$ cat src/rtl/sha512_pkg.sv
//============================================================================
// Module      : sha512_pkg
// Description : Shared constants and state type for the SHA-512 message padder.
// Revision    : 1.0 - initial release
//============================================================================
`default_nettype none

package sha512_pkg;

    localparam int CHUNK_BITS      = 1024;
    localparam int WORD_BITS       = 64;
    localparam int WORDS_PER_CHUNK = CHUNK_BITS / WORD_BITS;

    localparam logic [WORD_BITS-1:0] PAD_WORD_80 = 64'h8000_0000_0000_0000;

    typedef enum logic [1:0] {
        FILL  = 2'd0,
        PAD80 = 2'd1,
        LEN   = 2'd2,
        OUT   = 2'd3
    } pad_state_t;

endpackage

`default_nettype wire

$ cat src/rtl/sha512_pad_word.sv
//============================================================================
// Module      : sha512_pad_word
// Description : Keeps the first nbytes bytes of a big-endian word, puts 0x80
//               in byte nbytes and zeroes the rest; nbytes >= 8 passes through.
// Revision    : 1.0 - initial release
//============================================================================
`default_nettype none

module sha512_pad_word
    import sha512_pkg::*;
(
    input  logic [WORD_BITS-1:0] data,
    input  logic [3:0]           nbytes,
    output logic [WORD_BITS-1:0] word
);

    localparam int c_BYTES = WORD_BITS / 8;

    for (genvar b = 0; b < c_BYTES; b++) begin : g_byte
        assign word[WORD_BITS-1-8*b -: 8] =
            (4'(b) < nbytes)  ? data[WORD_BITS-1-8*b -: 8] :
            (4'(b) == nbytes) ? 8'h80 : 8'h00;
    end

endmodule

`default_nettype wire

$ cat src/rtl/sha512_pad.sv
//============================================================================
// Module      : sha512_pad
// Description : FIPS 180-4 padder/chunker feeding the SHA-512 compressor.
//               Optional sticky error port enabled by SHA512_PAD_ERR_EN.
// Revision    : 1.0 - initial release
//============================================================================
`default_nettype none

module sha512_pad
    import sha512_pkg::*;
#(
    parameter int LEN_W = 64
) (
    input  logic                  clk,
    input  logic                  reset,
    input  logic                  in_valid,
    output logic                  in_ready,
    input  logic [WORD_BITS-1:0]  in_data,
    input  logic                  in_last,
    input  logic [3:0]            in_bytes,
    output logic [CHUNK_BITS-1:0] chunk,
    output logic                  chunk_valid,
    input  logic                  chunk_ready,
    output logic                  chunk_first,
    output logic                  chunk_last
`ifdef SHA512_PAD_ERR_EN
    ,
    output logic                  err
`endif
);

    pad_state_t           r_state;
    pad_state_t           r_ret;
    pad_state_t           w_state_nxt;
    pad_state_t           w_ret_nxt;
    logic [4:0]           r_idx;
    logic [4:0]           w_idx_inc;
    logic [WORD_BITS-1:0] r_buf [WORDS_PER_CHUNK];
    logic [LEN_W-1:0]     r_byte_cnt;
    logic [LEN_W-1:0]     w_cnt_next;
    logic                 r_first;
    logic                 r_last;
    logic                 r_hold;
    logic [3:0]           w_nb;
    logic [3:0]           w_add;
    logic [WORD_BITS-1:0] w_word;
    logic [WORD_BITS-1:0] w_wr_data;
    logic                 w_wr_en;
    logic                 w_len_wr;
    logic                 w_handoff;
    logic                 w_accept;
    logic [127:0]         w_bitlen;

    assign w_nb      = (in_bytes > 4'd8) ? 4'd8 : in_bytes;
    assign w_add     = in_last ? w_nb : 4'd8;
    assign w_accept  = in_valid && in_ready;
    assign w_idx_inc = r_idx + 5'd1;
    assign w_bitlen  = 128'({r_byte_cnt, 3'b000});

`ifdef SHA512_PAD_ERR_EN
    logic [LEN_W:0] w_cnt_sum;
    logic           r_err;

    assign w_cnt_sum  = {1'b0, r_byte_cnt} + (LEN_W+1)'(w_add);
    assign w_cnt_next = w_cnt_sum[LEN_W-1:0];
    assign err        = r_err;

    always_ff @(posedge clk) begin
        if (reset) begin
            r_err <= 1'b0;
        end else if (w_accept && ((in_last && (in_bytes > 4'd8)) || w_cnt_sum[LEN_W])) begin
            r_err <= 1'b1;
        end
    end
`else
    assign w_cnt_next = r_byte_cnt + LEN_W'(w_add);
`endif

    // Non-last words go through with nbytes=8, i.e. unmodified
    sha512_pad_word u_word (
        .data   (in_data),
        .nbytes (w_add),
        .word   (w_word)
    );

    assign in_ready    = (r_state == FILL) && !r_hold;
    assign chunk_valid = (r_state == OUT);
    assign chunk_first = r_first;
    assign chunk_last  = r_last;

    for (genvar i = 0; i < WORDS_PER_CHUNK; i++) begin : g_chunk
        assign chunk[CHUNK_BITS-1-WORD_BITS*i -: WORD_BITS] = r_buf[i];
    end

    always_comb begin
        w_state_nxt = r_state;
        w_ret_nxt   = r_ret;
        w_wr_en     = 1'b0;
        w_wr_data   = w_word;
        w_len_wr    = 1'b0;
        w_handoff   = 1'b0;
        unique case (r_state)
            FILL: begin
                if (w_accept) begin
                    w_wr_en = 1'b1;
                    if (!in_last) begin
                        if (w_idx_inc == 5'(WORDS_PER_CHUNK)) begin
                            w_state_nxt = OUT;
                            w_ret_nxt   = FILL;
                        end
                    end else if (w_nb != 4'd8) begin
                        // Length needs words 14 and 15 free
                        if (w_idx_inc <= 5'd14) begin
                            w_state_nxt = LEN;
                        end else begin
                            w_state_nxt = OUT;
                            w_ret_nxt   = LEN;
                        end
                    end else if (w_idx_inc == 5'(WORDS_PER_CHUNK)) begin
                        w_state_nxt = OUT;
                        w_ret_nxt   = PAD80;
                    end else begin
                        w_state_nxt = PAD80;
                    end
                end
            end
            PAD80: begin
                w_wr_en   = 1'b1;
                w_wr_data = PAD_WORD_80;
                if (w_idx_inc <= 5'd14) begin
                    w_state_nxt = LEN;
                end else begin
                    w_state_nxt = OUT;
                    w_ret_nxt   = LEN;
                end
            end
            LEN: begin
                w_len_wr    = 1'b1;
                w_state_nxt = OUT;
                w_ret_nxt   = FILL;
            end
            OUT: begin
                if (chunk_ready) begin
                    w_handoff   = 1'b1;
                    w_state_nxt = r_ret;
                end
            end
            default: ;
        endcase
    end

    always_ff @(posedge clk) begin
        if (reset) begin
            r_state    <= FILL;
            r_ret      <= FILL;
            r_idx      <= '0;
            r_byte_cnt <= '0;
            r_first    <= 1'b1;
            r_last     <= 1'b0;
            r_hold     <= 1'b1;
            for (int i = 0; i < WORDS_PER_CHUNK; i++) begin
                r_buf[i] <= '0;
            end
        end else begin
            r_hold  <= 1'b0;
            r_state <= w_state_nxt;
            r_ret   <= w_ret_nxt;
            if (w_accept) begin
                r_byte_cnt <= w_cnt_next;
            end
            if (w_handoff) begin
                for (int i = 0; i < WORDS_PER_CHUNK; i++) begin
                    r_buf[i] <= '0;
                end
                r_idx   <= '0;
                r_first <= r_last;
                r_last  <= 1'b0;
                if (r_last) begin
                    r_byte_cnt <= '0;
                end
            end else begin
                if (w_wr_en) begin
                    r_buf[r_idx[3:0]] <= w_wr_data;
                    r_idx             <= w_idx_inc;
                end
                if (w_len_wr) begin
                    r_buf[14] <= w_bitlen[127:64];
                    r_buf[15] <= w_bitlen[63:0];
                    r_last    <= 1'b1;
                end
            end
        end
    end

endmodule

`default_nettype wire

$ cat config.mk
export PLATFORM = ihp-sg13g2
export DESIGN_NAME = sha512_pad
export DESIGN_NICKNAME = d
export VERILOG_FILES = /design/src/rtl/sha512_pkg.sv /design/src/rtl/sha512_pad_word.sv /design/src/rtl/sha512_pad.sv
export SDC_FILE = /design/constraint.sdc
export NUM_CORES = 1
export LEC_CHECK = 0
export BUFFER_PORTS_ARGS = -buffer_cell sg13g2_buf_2
export CAP_MARGIN = 20
export CORE_MARGIN = 20
export CORE_UTILIZATION = 30
export CTS_CLUSTER_DIAMETER = 60
export DETAILED_ROUTE_END_ITERATION = 12
export PLACE_DENSITY = 0.56
export REMOVE_ABC_BUFFERS = 1
export SLEW_MARGIN = 30
export SYNTH_ARGS = -nofsm -noshare
export SYNTH_HDL_FRONTEND = slang
export SYNTH_SLANG_ARGS = --single-unit
$ cat constraint.sdc
create_clock -name clk -period 2.63 [get_ports clk]
set_input_delay 0.263 -clock clk [delete_from_list [all_inputs] [get_ports clk]]
set_output_delay 0.263 -clock clk [all_outputs]
set_load 0.01 [all_outputs]
$ cat ihp-sg13g2_excerpts/config.mk
# Excerpt of ihp-sg13g2/config.mk
# A value set with ?= is a default, which the design's own settings replace.
export DONT_USE_CELLS += \
sg13g2_lgcp_1 \
sg13g2_sighold \
sg13g2_slgcp_1 \
sg13g2_dfrbp_2
export IO_PLACER_V ?= Metal2
export IO_PLACER_H ?= Metal3
export CORE_MARGIN ?= 17.5
export PLACE_DENSITY ?= 0.65
export MIN_ROUTING_LAYER    ?= Metal2
export MAX_ROUTING_LAYER    ?= Metal5
$ cat ihp-sg13g2_excerpts/tech.lef
# Excerpt of ihp-sg13g2/lef/sg13g2_tech.lef
LAYER Metal2
  TYPE ROUTING ;
  DIRECTION VERTICAL ;
  PITCH 0.48 ;
  WIDTH 0.20 ;
END Metal2
LAYER Metal3
  TYPE ROUTING ;
  DIRECTION HORIZONTAL ;
  PITCH 0.42 ;
  WIDTH 0.20 ;
END Metal3
LAYER Metal4
  TYPE ROUTING ;
  DIRECTION VERTICAL ;
  PITCH 0.48 ;
  WIDTH 0.20 ;
END Metal4
LAYER Metal5
  TYPE ROUTING ;
  DIRECTION HORIZONTAL ;
  PITCH 0.42 ;
  WIDTH 0.20 ;
END Metal5
# Excerpt of ihp-sg13g2/lef/sg13g2_stdcell.lef
SITE CoreSite
  CLASS CORE ;
  SIZE 0.48 BY 3.78 ;
END CoreSite
$ cat ihp-sg13g2_excerpts/setRC.tcl
# Excerpt of ihp-sg13g2/setRC.tcl
# Resistance in kohm and capacitance in pF, per um of wire. Final timing uses extracted values instead.
set_layer_rc -layer Metal2 -resistance 2.53519E-03 -capacitance 1.69121E-04
set_layer_rc -layer Metal3 -resistance 1.54329E-03 -capacitance 1.82832E-04
set_layer_rc -layer Metal4 -resistance 6.31424E-04 -capacitance 1.66454E-04
set_layer_rc -layer Metal5 -resistance 6.84051E-04 -capacitance 8.57431E-05
set_wire_rc -signal -resistance 2.07259E-03 -capacitance 1.73072E-04
set_wire_rc -clock -resistance 2.48603E-03 -capacitance 1.44812E-04
$ cat ihp-sg13g2_excerpts/cells.lib
/* An excerpt, not the whole library; the values are those that the flow read. It holds, for a
   selection of cell families, the type with the most instances after synthesis of the first run. It
   also covers part of the worst setup path after synthesis of the first run. Delay tables are given
   for some arcs of that path. Where several tables fit an arc's edges, the slowest sets its delay;
   tables that set no delay on this path are left out. The other tables are samples, cut to their
   first index points. Other cells, attributes and tables are omitted. */
/* ihp-sg13g2/lib/sg13g2_stdcell_typ_1p20V_25C.lib */
library (sg13g2_stdcell_typ_1p20V_25C) {
  delay_model : table_lookup;
  capacitive_load_unit (1,pf);
  leakage_power_unit : "1pW";
  time_unit : "1ns";
  voltage_unit : "1V";
  nom_temperature : 25;
  nom_voltage : 1.2;
  operating_conditions (sg13g2_stdcell_typ_1p20V_25C) {
    process : 1;
    temperature : 25;
    voltage : 1.2;
  }
  lu_table_template (TIMING_DELAY_7x7ds1) {
    variable_1 : input_net_transition;
    variable_2 : total_output_net_capacitance;
  }
  power_lut_template (passive_POWER_7x1ds1) {
    variable_1 : input_transition_time;
  }
  cell (sg13g2_a221oi_1) {
    area : 14.5152;
    pin (Y) {
      direction : "output";
      function : "!((A1*A2)+(B1*B2)+C1)";
      timing () {
        related_pin : "B1";
        timing_sense : negative_unate;
        timing_type : combinational;
        when : "(A1 * !A2 * B2 * !C1)";
        cell_rise (TIMING_DELAY_7x7ds1) {
          index_1 ("0.0186, 0.0966, 0.174, 0.3294, 0.6408, 1.263, 2.5074");
          index_2 ("0.001, 0.0234, 0.039, 0.0648, 0.108, 0.18, 0.3");
          values ( \
            "0.0954356, 0.296232, 0.433787, 0.660945, 1.04095, 1.67418, 2.72955", \
            "0.122105, 0.32595, 0.464102, 0.691878, 1.0722, 1.70558, 2.76193", \
            "0.141586, 0.351917, 0.490416, 0.718543, 1.0994, 1.73289, 2.78956", \
            "0.169938, 0.40228, 0.54362, 0.772564, 1.15366, 1.78748, 2.84372", \
            "0.207464, 0.48954, 0.64349, 0.881386, 1.26593, 1.90095, 2.95675", \
            "0.254606, 0.618826, 0.801697, 1.06937, 1.4767, 2.12261, 3.17955", \
            "0.323366, 0.80188, 1.03714, 1.36095, 1.83484, 2.5348, 3.6255" \
          );
        }
      }
    }
    pin (A1) {
      direction : "input";
      capacitance : 0.00296655;
    }
    pin (A2) {
      direction : "input";
      capacitance : 0.00300247;
    }
    pin (B1) {
      direction : "input";
      capacitance : 0.00292453;
    }
    pin (B2) {
      direction : "input";
      capacitance : 0.00302059;
    }
    pin (C1) {
      direction : "input";
      capacitance : 0.0028559;
    }
  }
  cell (sg13g2_dfrbpq_1) {
    area : 48.9888;
    cell_leakage_power : 510.516;
    pin (Q) {
      direction : "output";
      function : "IQ";
    }
    pin (CLK) {
      direction : "input";
      capacitance : 0.00276968;
      internal_power () {
        rise_power (passive_POWER_7x1ds1) {
          index_1 ("0.0186, 0.0966, 0.174");
          values ( \
            "0.0110468, 0.0106605, 0.0106869" \
          );
        }
      }
    }
    pin (D) {
      direction : "input";
      capacitance : 0.00141962;
    }
    pin (RESET_B) {
      direction : "input";
      capacitance : 0.00508666;
    }
    ff (IQ,IQN) {
      clear : "RESET_B'";
      clocked_on : "CLK";
      next_state : "D";
    }
  }
  cell (sg13g2_nand3_1) {
    area : 9.072;
    cell_leakage_power : 87.1848;
    pin (Y) {
      direction : "output";
      function : "!(A*B*C)";
    }
    pin (A) {
      direction : "input";
      capacitance : 0.00287977;
    }
    pin (B) {
      direction : "input";
      capacitance : 0.00300949;
    }
    pin (C) {
      direction : "input";
      capacitance : 0.00297917;
    }
  }
  cell (sg13g2_nand4_1) {
    area : 10.8864;
    pin (Y) {
      direction : "output";
      function : "!(A*B*C*D)";
      timing () {
        related_pin : "C";
        timing_sense : negative_unate;
        timing_type : combinational;
        cell_fall (TIMING_DELAY_7x7ds1) {
          index_1 ("0.0186, 0.0966, 0.174, 0.3294, 0.6408, 1.263, 2.5074");
          index_2 ("0.001, 0.0234, 0.039, 0.0648, 0.108, 0.18, 0.3");
          values ( \
            "0.0791897, 0.257114, 0.379621, 0.581898, 0.920276, 1.48483, 2.42468", \
            "0.10484, 0.287102, 0.410026, 0.612881, 0.951772, 1.51633, 2.45636", \
            "0.122763, 0.31317, 0.436788, 0.639716, 0.978718, 1.5433, 2.48382", \
            "0.149237, 0.359991, 0.487556, 0.692292, 1.03187, 1.59691, 2.53813", \
            "0.184844, 0.43981, 0.57861, 0.793643, 1.13878, 1.70466, 2.64554", \
            "0.231357, 0.56474, 0.728882, 0.968928, 1.3381, 1.91894, 2.86522", \
            "0.305536, 0.750595, 0.96008, 1.24848, 1.67121, 2.30329, 3.28792" \
          );
        }
      }
    }
    pin (A) {
      direction : "input";
      capacitance : 0.00287103;
    }
    pin (B) {
      direction : "input";
      capacitance : 0.00301034;
    }
    pin (C) {
      direction : "input";
      capacitance : 0.00302907;
    }
    pin (D) {
      direction : "input";
      capacitance : 0.00299934;
    }
  }
  cell (sg13g2_nor2_2) {
    area : 10.8864;
    pin (Y) {
      direction : "output";
      function : "!(A+B)";
      timing () {
        related_pin : "B";
        timing_sense : negative_unate;
        timing_type : combinational;
        cell_rise (TIMING_DELAY_7x7ds1) {
          index_1 ("0.0186, 0.0966, 0.174, 0.3294, 0.6408, 1.263, 2.5074");
          index_2 ("0.001, 0.0234, 0.039, 0.0648, 0.108, 0.18, 0.3");
          values ( \
            "0.0310609, 0.0993172, 0.144975, 0.219761, 0.344584, 0.552478, 0.899323", \
            "0.0515849, 0.133242, 0.179925, 0.255235, 0.380412, 0.588677, 0.935714", \
            "0.062146, 0.161613, 0.212425, 0.289809, 0.415365, 0.623506, 0.970105", \
            "0.0767924, 0.204997, 0.266687, 0.354271, 0.486423, 0.696637, 1.04305", \
            "0.0960221, 0.26652, 0.346924, 0.456857, 0.612191, 0.839146, 1.19266", \
            "0.121341, 0.34647, 0.454533, 0.599503, 0.797765, 1.07213, 1.46405", \
            "0.153764, 0.45101, 0.594452, 0.790402, 1.05603, 1.41106, 1.90204" \
          );
        }
      }
    }
    pin (A) {
      direction : "input";
      capacitance : 0.00580332;
    }
    pin (B) {
      direction : "input";
      capacitance : 0.00560432;
    }
  }
  cell (sg13g2_o21ai_1) {
    area : 9.072;
    cell_leakage_power : 126.64;
    pin (Y) {
      direction : "output";
      function : "!((A1+A2)*B1)";
    }
    pin (A1) {
      direction : "input";
      capacitance : 0.00337155;
    }
    pin (A2) {
      direction : "input";
      capacitance : 0.0033406;
    }
    pin (B1) {
      direction : "input";
      capacitance : 0.00320963;
    }
  }
}
# The excerpt's cells in the synthesized netlist of the first run

Instances and area:

| cell type                     | number | total area (µm²) |
|---|---|---|
| dfrbpq_1                      | 1100   | 53887.7 |
| o21ai_1                       | 1054   | 9561.9 |
| nand3_1                       | 923    | 8373.5 |
| nand4_1                       | 41     | 446.3 |
| a221oi_1                      | 4      | 58.1 |
| nor2_2                        | 2      | 21.8 |
| types not in the excerpt (30) | 1080   | 10330.6 |
| total                         | 4204   | 82679.8 |

# Slew, load and delay along the worst setup path after synthesis of the first run

OpenSTA, ideal clock, no wires.

Path type: flip-flop to flip-flop
Clock arrival at the launching flip-flop: 0.0000 ns

Arc by arc:

| cell type | pins   | edge in and out | input slew (ns) | fanout | load (pF) | arc delay (ns) | arrival at the output (ns) |
|---|---|---|---|---|---|---|---|
| dfrbpq_1  | CLK->Q | rise->rise      | 0.0000          | 1      | 0.0087    | 0.1698         | 0.1698 |
| buf_8     | A->X   | rise->rise      | 0.0467          | 6      | 0.0205    | 0.0772         | 0.2469 |
| and4_1    | D->X   | rise->rise      | 0.0250          | 1      | 0.0087    | 0.1705         | 0.4174 |
| buf_8     | A->X   | rise->rise      | 0.0608          | 9      | 0.0273    | 0.0867         | 0.5042 |
| nand4_1   | C->Y   | rise->fall      | 0.0289          | 2      | 0.0113    | 0.1647         | 0.6689 |
| nor2_2    | B->Y   | fall->rise      | 0.1634          | 1      | 0.0087    | 0.0941         | 0.7630 |
| buf_8     | A->X   | rise->rise      | 0.0778          | 8      | 0.0244    | 0.0938         | 0.8568 |
| and4_1    | D->X   | rise->rise      | 0.0283          | 1      | 0.0039    | 0.1537         | 1.0105 |
| buf_4     | A->X   | rise->rise      | 0.0449          | 5      | 0.0172    | 0.0982         | 1.1088 |
| nand3_1   | C->Y   | rise->fall      | 0.0355          | 1      | 0.0029    | 0.0745         | 1.1833 |
| a221oi_1  | B1->Y  | fall->rise      | 0.0652          | 1      | 0.0014    | 0.1151         | 1.2984 |

Arrival: 1.2984 ns
Required time: 2.4922 ns
Setup slack: 1.1938 ns

==> metrics, run 1 <==
Yosys warnings=1; Worst Hold Endpoint=r_buf[13][49]; vias in the first global route=39777; P_leak=10800 nW; CP Capture Type=flop; share of cells above drive strength 1=0.213; final core occ=0.407; Area Overhead vs Synth=34.8%; cts repair resizes=0; num tapcells=0; post-CTS setup buffer count=0; Cell Rows=138; Cells after Synth=4204; setup_tns=0 ps; mean number of vias per cell=5.69; Setup crit start=r_state[0]; drt total wl=270 mm; dpl hpwl=221 mm; Skew-Pair Late Insertion Delay=430 ps; Tcrit/Tclk final=0.839; crit path time final=2210 ps; Pins Over Slew Limit=0; violated checks=max-fanout violations; reg2reg path depth=7; Pwr Total=43.3 mW; routed len/inst=39.4 µm; Overall Global Routing Usage=0.105; Detailed Route Iter0 Violations=2377; hold depth=3; Congestion Overflow GR=0; largest family of logic cells by synthesized area=simple AND/OR/NAND/NOR gates; CTS H-tree lvls=5; hold_sp=in_data[49]; first-pass GRT wire length=366 mm; CTS root buffer=buf_16; Slew HR=0.662; detailed-router iteration count before antenna repair=5; Core ar.=274000 µm²; TritonCTS clock tree=done; pins over their fanout limit=1; Simple-Gate Fraction of Synth Area=0.140; clk slew on worst S/H paths=20 ps; fin nets=6842; ANT cells=0; die width=565 µm; largest net degree at the start of global routing=17; Worst R2R End=r_buf[3][34]; top_reg_cell synth=dfrbpq_1; number of fill cells=16829; Stages on worst setup path=7; pwr dens=388 nW/µm²; Crit-path slowest cell=nor2_1; HP Class=primary input to flop; count of final hold-check violations=0; CP bufs+invs=3; FF-to-FF Start=r_state[0]; I/O pin count=1101; slowest stage delay, CP=670 ps; Sink Count=1100; initial antenna violation count=4; crit-path cells=inv_2 -> nor2_1 -> nor2_1 -> nand2_1 -> buf_1 -> buf_1 -> o21ai_1; Least-Margin Pin Slew=848 ps; #FFs+latches synth=1100; Top delay family on crit path=simple AND/OR/NAND/NOR gates; Synth cell types=36; Avg Cell Area, Syn=19.7 µm²; Clock Path Buffers=4; status=finished with violations; DRC Markers=0; compound-gate portion of the synthesized area=0.130; clk_skew=19.1 ps; Reg2Reg Setup Slack=420 ps; Die Area=319000 µm²; Buffers on Ports=1100; Die Ht=565 µm; max-cap violations=0; via count=38897; final setup violation count=0; Worst setup SP type=flop; cell area after synthesis=82700 µm²; Max VDD drop=14.7 mV; Seq/Total Area, Yosys=0.652; Final Wtd Congestion=0.630; CTS buffer count=211; Routed Antenna Nets=0; Worst EP arrival=2500 ps; critical path type=flop to flop; maximum fanout along the worst path=8; unrepaired setup endpoints after global routing=false; Worst Path Required=2920 ps; initial core utilization=0.302; multiplexer share of the synthesized area=0; post-synthesis xor/xnor area fraction=0.00930; f_max=453 MHz
-- cell families (layout without fill, tap and decap cells) --
kind of cell           Yosys count  count (layout)
XOR/XNOR                        53              53
AND/OR/NAND/NOR               1292            1292
buffers and inverters          598            2134
other                            1            1100
AO/OA/AOI/OAI                 1160            1160
flip-flops                    1100            1100
-- routing by layer --
layer   vias to the layer above  wire [µm]  share of wire  GRT usage
Metal5                        -          0              0          0
Metal4                        0       4500          0.017   0.000566
Metal3                      639     135000           0.50      0.192
Metal2                    18483     130000           0.48      0.229
Metal1                    19775          -              -          -
-- synthesized netlist by cell type, types with 10 or more instances --
cell	instances	area, µm²
inv_1	18	98.0
buf_8	10	236
and2_1	15	136
dfrbpq_1	1100	53900
nor2_1	77	559
xnor2_1	15	218
buf_2	403	3660
buf_4	72	1050
a22oi_1	63	683
nand2_1	161	1170
buf_1	93	675
xor2_1	38	552
nand4_1	41	446
a21oi_1	27	245
or3_1	13	165
o21ai_1	1054	9560
nand3_1	923	8370
-- worst register-to-register path, stage delays in order (launching register included) --
cell and delay (ps):
dfrbpq_1 230, inv_2 100, nor2_1 130, nor2_1 670, nand2_1 460, buf_1 210, buf_1 160, o21ai_1 120
-- metrics by stage --
step                std cells  setup slack [ps]  hold slack, ps  cell area [µm²]
finish                   6839               425             123           111000
floorplan                4725            -15900             263            85000
CTS                      6839               293            6.58           111000
global route             6839               150            25.9           111000
detailed placement       6546              21.7             277           101000
global placement         6546              52.7             270           101000
-- cell type report --
cell class,count,area (µm²),area share
sequential,1100,53900,0.483
clock inverter,47,325,0.00291
timing repair buffer,1831,15700,0.141
multi-input combinational,2505,23100,0.207
tie,1100,7980,0.0716
inverter,20,112,0.00101
clock buffer,236,10400,0.0931
-- cells in the final DEF (no fill, tap or decap), types with 43 or more instances in the layout --
cell / synthesis / layout
o21ai_1: 1054 / 1054
tiehi: 1 / 1100
a22oi_1: 63 / 63
nand2_1: 161 / 161
nand3_1: 923 / 923
inv_1: 18 / 43
buf_2: 403 / 1158
buf_16: 0 / 221
buf_1: 93 / 642
nor2_1: 77 / 77
dfrbpq_1: 1100 / 1100
-- power by group --
group          internal (mW)  switching, mW  total, mW
logic                  0.359           1.26       1.62
registers               22.9         0.0953       23.0
clock network           12.7           5.91       18.6
total                   36.0           7.27       43.3
-- flip-flops by register name, summed over array words and instances, names as in the netlist --
name         flops
r_byte_cnt      64
r_hold           1
r_ret            2
chunk_first      1
chunk_last       1
r_buf         1024
r_idx            5
r_state          2
-- worst max-delay path by stage --
stage	to	slack [ps]
2_1_floorplan	r_buf[3][0]	-15900
3_3_place_gp	r_buf[12][58]	50
3_5_place_dp	r_buf[6][34]	20
4_1_cts	r_buf[7][58]	290
5_1_grt	r_buf[5][34]	150
6_report	r_buf[3][34]	420
-- repair_timing --
item | 4_1_cts | 5_1_grt
setup endpoints to repair | 0 | 0
hold endpoints to repair | 15 | 0
hold buffers | 10 | 0
(Power assumes the default switching activity.)
==> run 2, diff against run 1 <==
Settings changed: ABC_AREA set to 1.
Clock period 2.63 ns to 2.2 ns, I/O delays scaled along.
==> metrics, run 2 <==
Pwr Total=51.9 mW; Buffers on Ports=1100; Worst setup SP type=flop; Core ar.=278000 µm²; routed len/inst=37.2 µm; Synth cell types=31; most common cell in the synthesized netlist=inv_1; Final Wtd Congestion=0.599; hold depth=5; via count=41690; crit path time final=2460 ps; initial core utilization=0.303; biggest regs=r_buf x1024, r_byte_cnt x64, r_idx x5; critical path type=flop to flop; most flop-heavy register=r_buf; CTS root buffer=buf_16; status=finished with violations; Overall Global Routing Usage=0.113; count of final hold-check violations=0; Cell Rows=139; Largest register FFs=1024; Reg2Reg Setup Slack=-260 ps; mean number of vias per cell=5.24; dpl hpwl=240 mm; Tcrit/Tclk final=1.12; share of cells above drive strength 1=0.215; reg2reg path depth=18; Clock Path Buffers=4; pwr dens=442 nW/µm²; Max VDD drop=18.9 mV; Worst Path Required=2510 ps; most common cell after layout, fill and taps aside=buf_2; Skew-Pair Late Insertion Delay=440 ps; #FFs+latches synth=1100; Least-Margin Pin Slew=501 ps; HP Class=primary input to flop; setup_tns=-4540 ps; P_leak=10700 nW; Detailed Route Iter0 Violations=2777; f_max=406 MHz; largest net degree at the start of global routing=17; Cells after Synth=5176; Area Overhead vs Synth=39.3%; Synth top cells by count=inv_1, dfrbpq_1, nand2_1; pins over their fanout limit=2; Slew HR=0.800; detailed-router iteration count before antenna repair=5; dpl ws=-609 ps; Seq/Total Area, Yosys=0.639; I/O pin count=1101; CP Capture Type=flop; die width=570 µm; Routed Antenna Nets=0; unrepaired setup endpoints after global routing=true; CTS buffer count=205; Synth top area share=0.639; commonest cells after routing, fill and taps aside=buf_2, inv_1, tiehi; initial antenna violation count=8; Die Area=325000 µm²; clk_skew=15.0 ps; Die Ht=570 µm; first-pass GRT wire length=397 mm; Avg Cell Area, Syn=16.3 µm²; cell area after synthesis=84300 µm²; num tapcells=0; TritonCTS clock tree=done; Worst EP arrival=2770 ps; fin nets=7968; violated checks=max-fanout violations, negative setup slack; max-cap violations=0; DRC Markers=0; clk slew on worst S/H paths=20 ps; maximum fanout along the worst path=4; Sink Count=1100; Congestion Overflow GR=0; Yosys warnings=1; Pins Over Slew Limit=0; top_reg_cell synth=dfrbpq_1; largest cells by area after synthesis=dfrbpq_1, o21ai_1, nand2_1; Synth area leader=dfrbpq_1; vias in the first global route=41743; drt total wl=297 mm; final worst slack=-262 ps; CTS H-tree lvls=5; final setup violation count=32
==> run 2: changes by cell type in the layout (fill, tap and decap cells not counted), sizes merged, moves of 34 or more <==
cell,delta
inv,+1134
nand2,+883
nand3,-898
nand4,-34
nor3,+86
xor2,-36
==> run 2: repair_timing <==
item | CTS | global route
setup buffers | 57 | 19
hold buffers | 7 | 0
pin swaps | 10 | 14
endpoints found under the hold margin | 8 | 0
gates resized for setup | 23 | 63
setup endpoints to repair | 58 | 407
==> run 2: area by class of cell <==
class | instances | area [µm²]
Multi-Input combinational cell | 2509 | 21300
Clock buffer | 223 | 9920
Tie cell | 1100 | 7980
Fill cell | 17234 | 161000
Clock inverter | 49 | 348
Inverter | 1152 | 6290
Antenna cell | 1 | 5.44
Timing Repair Buffer | 1827 | 17700
Sequential cell | 1100 | 53900
==> run 2: worst paths after layout <==
check	end	from
max reg2reg	r_byte_cnt[59]	r_byte_cnt[0]
min reg2reg	r_buf[9][15]	r_buf[9][15]
min	r_buf[15][10]	in_data[10]
max	r_byte_cnt[59]	r_byte_cnt[0]
==> run 2: cells by family after synthesis <==
group | share of synthesized area
other | 0.0000861
flip-flops | 0.639
AO/OA/AOI/OAI | 0.124
XOR/XNOR | 0.00138
AND/OR/NAND/NOR | 0.124
buffers and inverters | 0.111
==> run 2: worst max-delay path, stage by stage, from the launching register on <==
cell and delay [ps]:
dfrbpq_2 200, inv_4 30, nor3_2 110, a21oi_2 100
nor3_2 90, nor2b_2 60, nor3_2 140, nand4_1 190
nor3_2 120, nand4_1 170, nor3_2 130, nand4_1 140
buf_4 120, nor3_2 140, nand4_1 210, nor3_2 150
buf_1 100, and2_1 90, nor3_2 40
==> run 2: where the power goes <==
part,switching [mW],internal [mW]
clock network,7.04,14.6
registers,0.111,27.4
logic,1.90,0.822
==> run 2: stage by stage <==
step / hold slack (ps) / area (µm²) / utilization / std cells
3_5_place_dp: 285 / 106000 / 0.382 / 7623
6_report: 113 / 117000 / 0.422 / 7961
4_1_cts: 0.00400 / 117000 / 0.421 / 7957
2_1_floorplan: 252 / 89200 / - / 5861
3_3_place_gp: 280 / 106000 / 0.382 / 7622
5_1_grt: 4.71 / 117000 / 0.422 / 7960
==> run 2: layer usage <==
metal | routed length, µm | global-route usage | vias up
Metal5 | 492 | 0.000514 | -
Metal4 | 12500 | 0.00485 | 21
Metal3 | 138000 | 0.191 | 1096
Metal2 | 146000 | 0.263 | 19542
Metal1 | - | - | 21031
==> run 3, diff against run 2 <==
Settings changed: CAP_MARGIN 20 to unset, CORE_ASPECT_RATIO set to 1.2, CORE_UTILIZATION 30 to 45, PLACE_DENSITY 0.56 to 0.76.
==> metrics, run 3 (same netlist as run 2, synthesis figures left out) <==
final worst slack=-245 ps; I/O pin count=1101; combinational share of power=0.050; biggest regs=r_buf x1024, r_byte_cnt x64, r_idx x5; Routed Antenna Nets=0; sequential cell area=53900 µm²; area occupied by multi-input gates=21400 µm²; maximum fanout along the worst path=2; via count=43869; Metal2 Usage GRT=0.391; max-cap violations=0; Final Wtd Congestion=0.623; drt total wl=280 mm; Core ar.=185000 µm²; P_leak=5090 nW; CTS Hold Bufs=0; routed len/inst=35.3 µm; commonest cells after routing, fill and taps aside=buf_2, inv_1, tiehi; critical path type=flop to flop; final core occ=0.631; Max VDD drop=14.7 mV; CTS root buffer=buf_16; most common cell after layout, fill and taps aside=buf_2; Area Overhead vs Synth=38.5%; CTS buffer count=198; violated checks=max-fanout violations, negative setup slack; final setup violation count=30; CP Capture Type=flop; initial core utilization=0.456; Least-Margin Pin Slew=616 ps; GR Layer Usage Metal3=0.233; die width=435 µm; unrepaired setup endpoints after global routing=true; Worst EP arrival=2710 ps; Pint=42.5 mW; vias in the first global route=41985; Slew HR=0.754; clk_skew=11.1 ps; sequential group share of total power=0.538; Worst setup SP type=flop; Die Area=224000 µm²; TritonCTS clock tree=done; number of fill cells=9109; Placed Area=106000 µm²; Sink Count=1100; ANT cells=0; HP Class=primary input to flop; Largest register FFs=1024; Die Ht=514 µm; most flop-heavy register=r_buf; CTS H-tree lvls=5; pwr dens=439 nW/µm²; detailed-router iteration count before antenna repair=5; status=finished with violations; most frequent CP cell=buf_1; Switch Pwr=8.72 mW; DRC Markers=0; Tcrit/Tclk final=1.11; first-pass GRT wire length=381 mm; Pins Over Slew Limit=0; Clock Path Buffers=4; crit path time final=2450 ps; slowest stage delay, CP=190 ps; fin area=117000 µm²; Sw Ratio=0.170; Overall Global Routing Usage=0.156; num tapcells=0; gr busiest metal=Metal2; Skew-Pair Late Insertion Delay=420 ps; Congestion Overflow GR=0; initial antenna violation count=0; fin nets=7970; count of final hold-check violations=0; share of cells above drive strength 1=0.213; Global Route Metal4 Usage=0.0153; Cell Rows=124; Clock Power Share=0.413; Buffers on Ports=1100; Crit-path slowest cell=dfrbpq_2; dpl hpwl=222 mm; f_max=409 MHz; FF-to-FF Start=r_byte_cnt[0]; hold_sp=reset; pins over their fanout limit=1; dpl ws=-467 ps; Setup crit start=r_byte_cnt[0]; largest net degree at the start of global routing=17; Worst Path Required=2470 ps; Detailed Route Iter0 Violations=3721; clk slew on worst S/H paths=20 ps; mean number of vias per cell=5.53
[run 3: cell types whose count changed in the layout (fill, tap and decap cells not counted), sizes merged]
| cell | delta |
|---|---|
| inv | -29 |
| buf | +12 |
| dlygate4sd3 | -7 |
| antennanp | -1 |
[run 3: final timing paths]
kind	slack, ps	endpoint	cells after the start
setup / recovery	-250	r_byte_cnt[0]	30
hold / removal	90	r_idx[4]	4
setup reg to reg	-250	r_byte_cnt[0]	30
hold reg to reg	290	r_buf[1][16]	2
[run 3: metrics by stage]
stage                     setup TNS (ps)  total power, mW  hold WS [ps]  cells
after floorplan                 -1092310             28.7           252   5861
after global placement            -13100             30.1           278   7613
after detailed placement          -23470             30.2           285   7613
after CTS                          -1590             51.1          1.70   7947
after global routing              -10500             52.2          5.14   7936
final                              -4030             51.2          90.4   7936
[run 3: repair_timing]
action,CTS,global route
gates resized for setup,33,87
pin swaps,16,26
setup endpoints to repair,84,264
setup buffers,97,25
[run 3: final cells by class]
type,count,area share
multi-input cells,2509,0.183
inverters,1152,0.0540
flip-flops and latches,1100,0.462
tie cells,1100,0.0684
clock buffers,219,0.0844
repair buffers,1836,0.147
clock inverters,20,0.00134
[run 3: critical path: cells and delay by family (launching register included)]
kind / cells / cell delay [ps]
flip-flops: 1 / 190
buffers and inverters: 29 / 2000
AO/OA/AOI/OAI: 1 / 120
[run 3: metal layers]
metal / part of all wire / routed length (µm)
Metal5: 0.0013 / 368
Metal4: 0.083 / 23200
Metal3: 0.42 / 117000
Metal2: 0.50 / 140000
[run 3: power by group through the flow]
stage	clock (mW)	combinational (mW)	sequential (mW)
detailed placement	0	2.41	27.7
floorplan	0	0.918	27.8
global route	21.9	2.76	27.5
CTS	21.1	2.47	27.5
finish	21.1	2.54	27.5
global placement	0	2.38	27.7
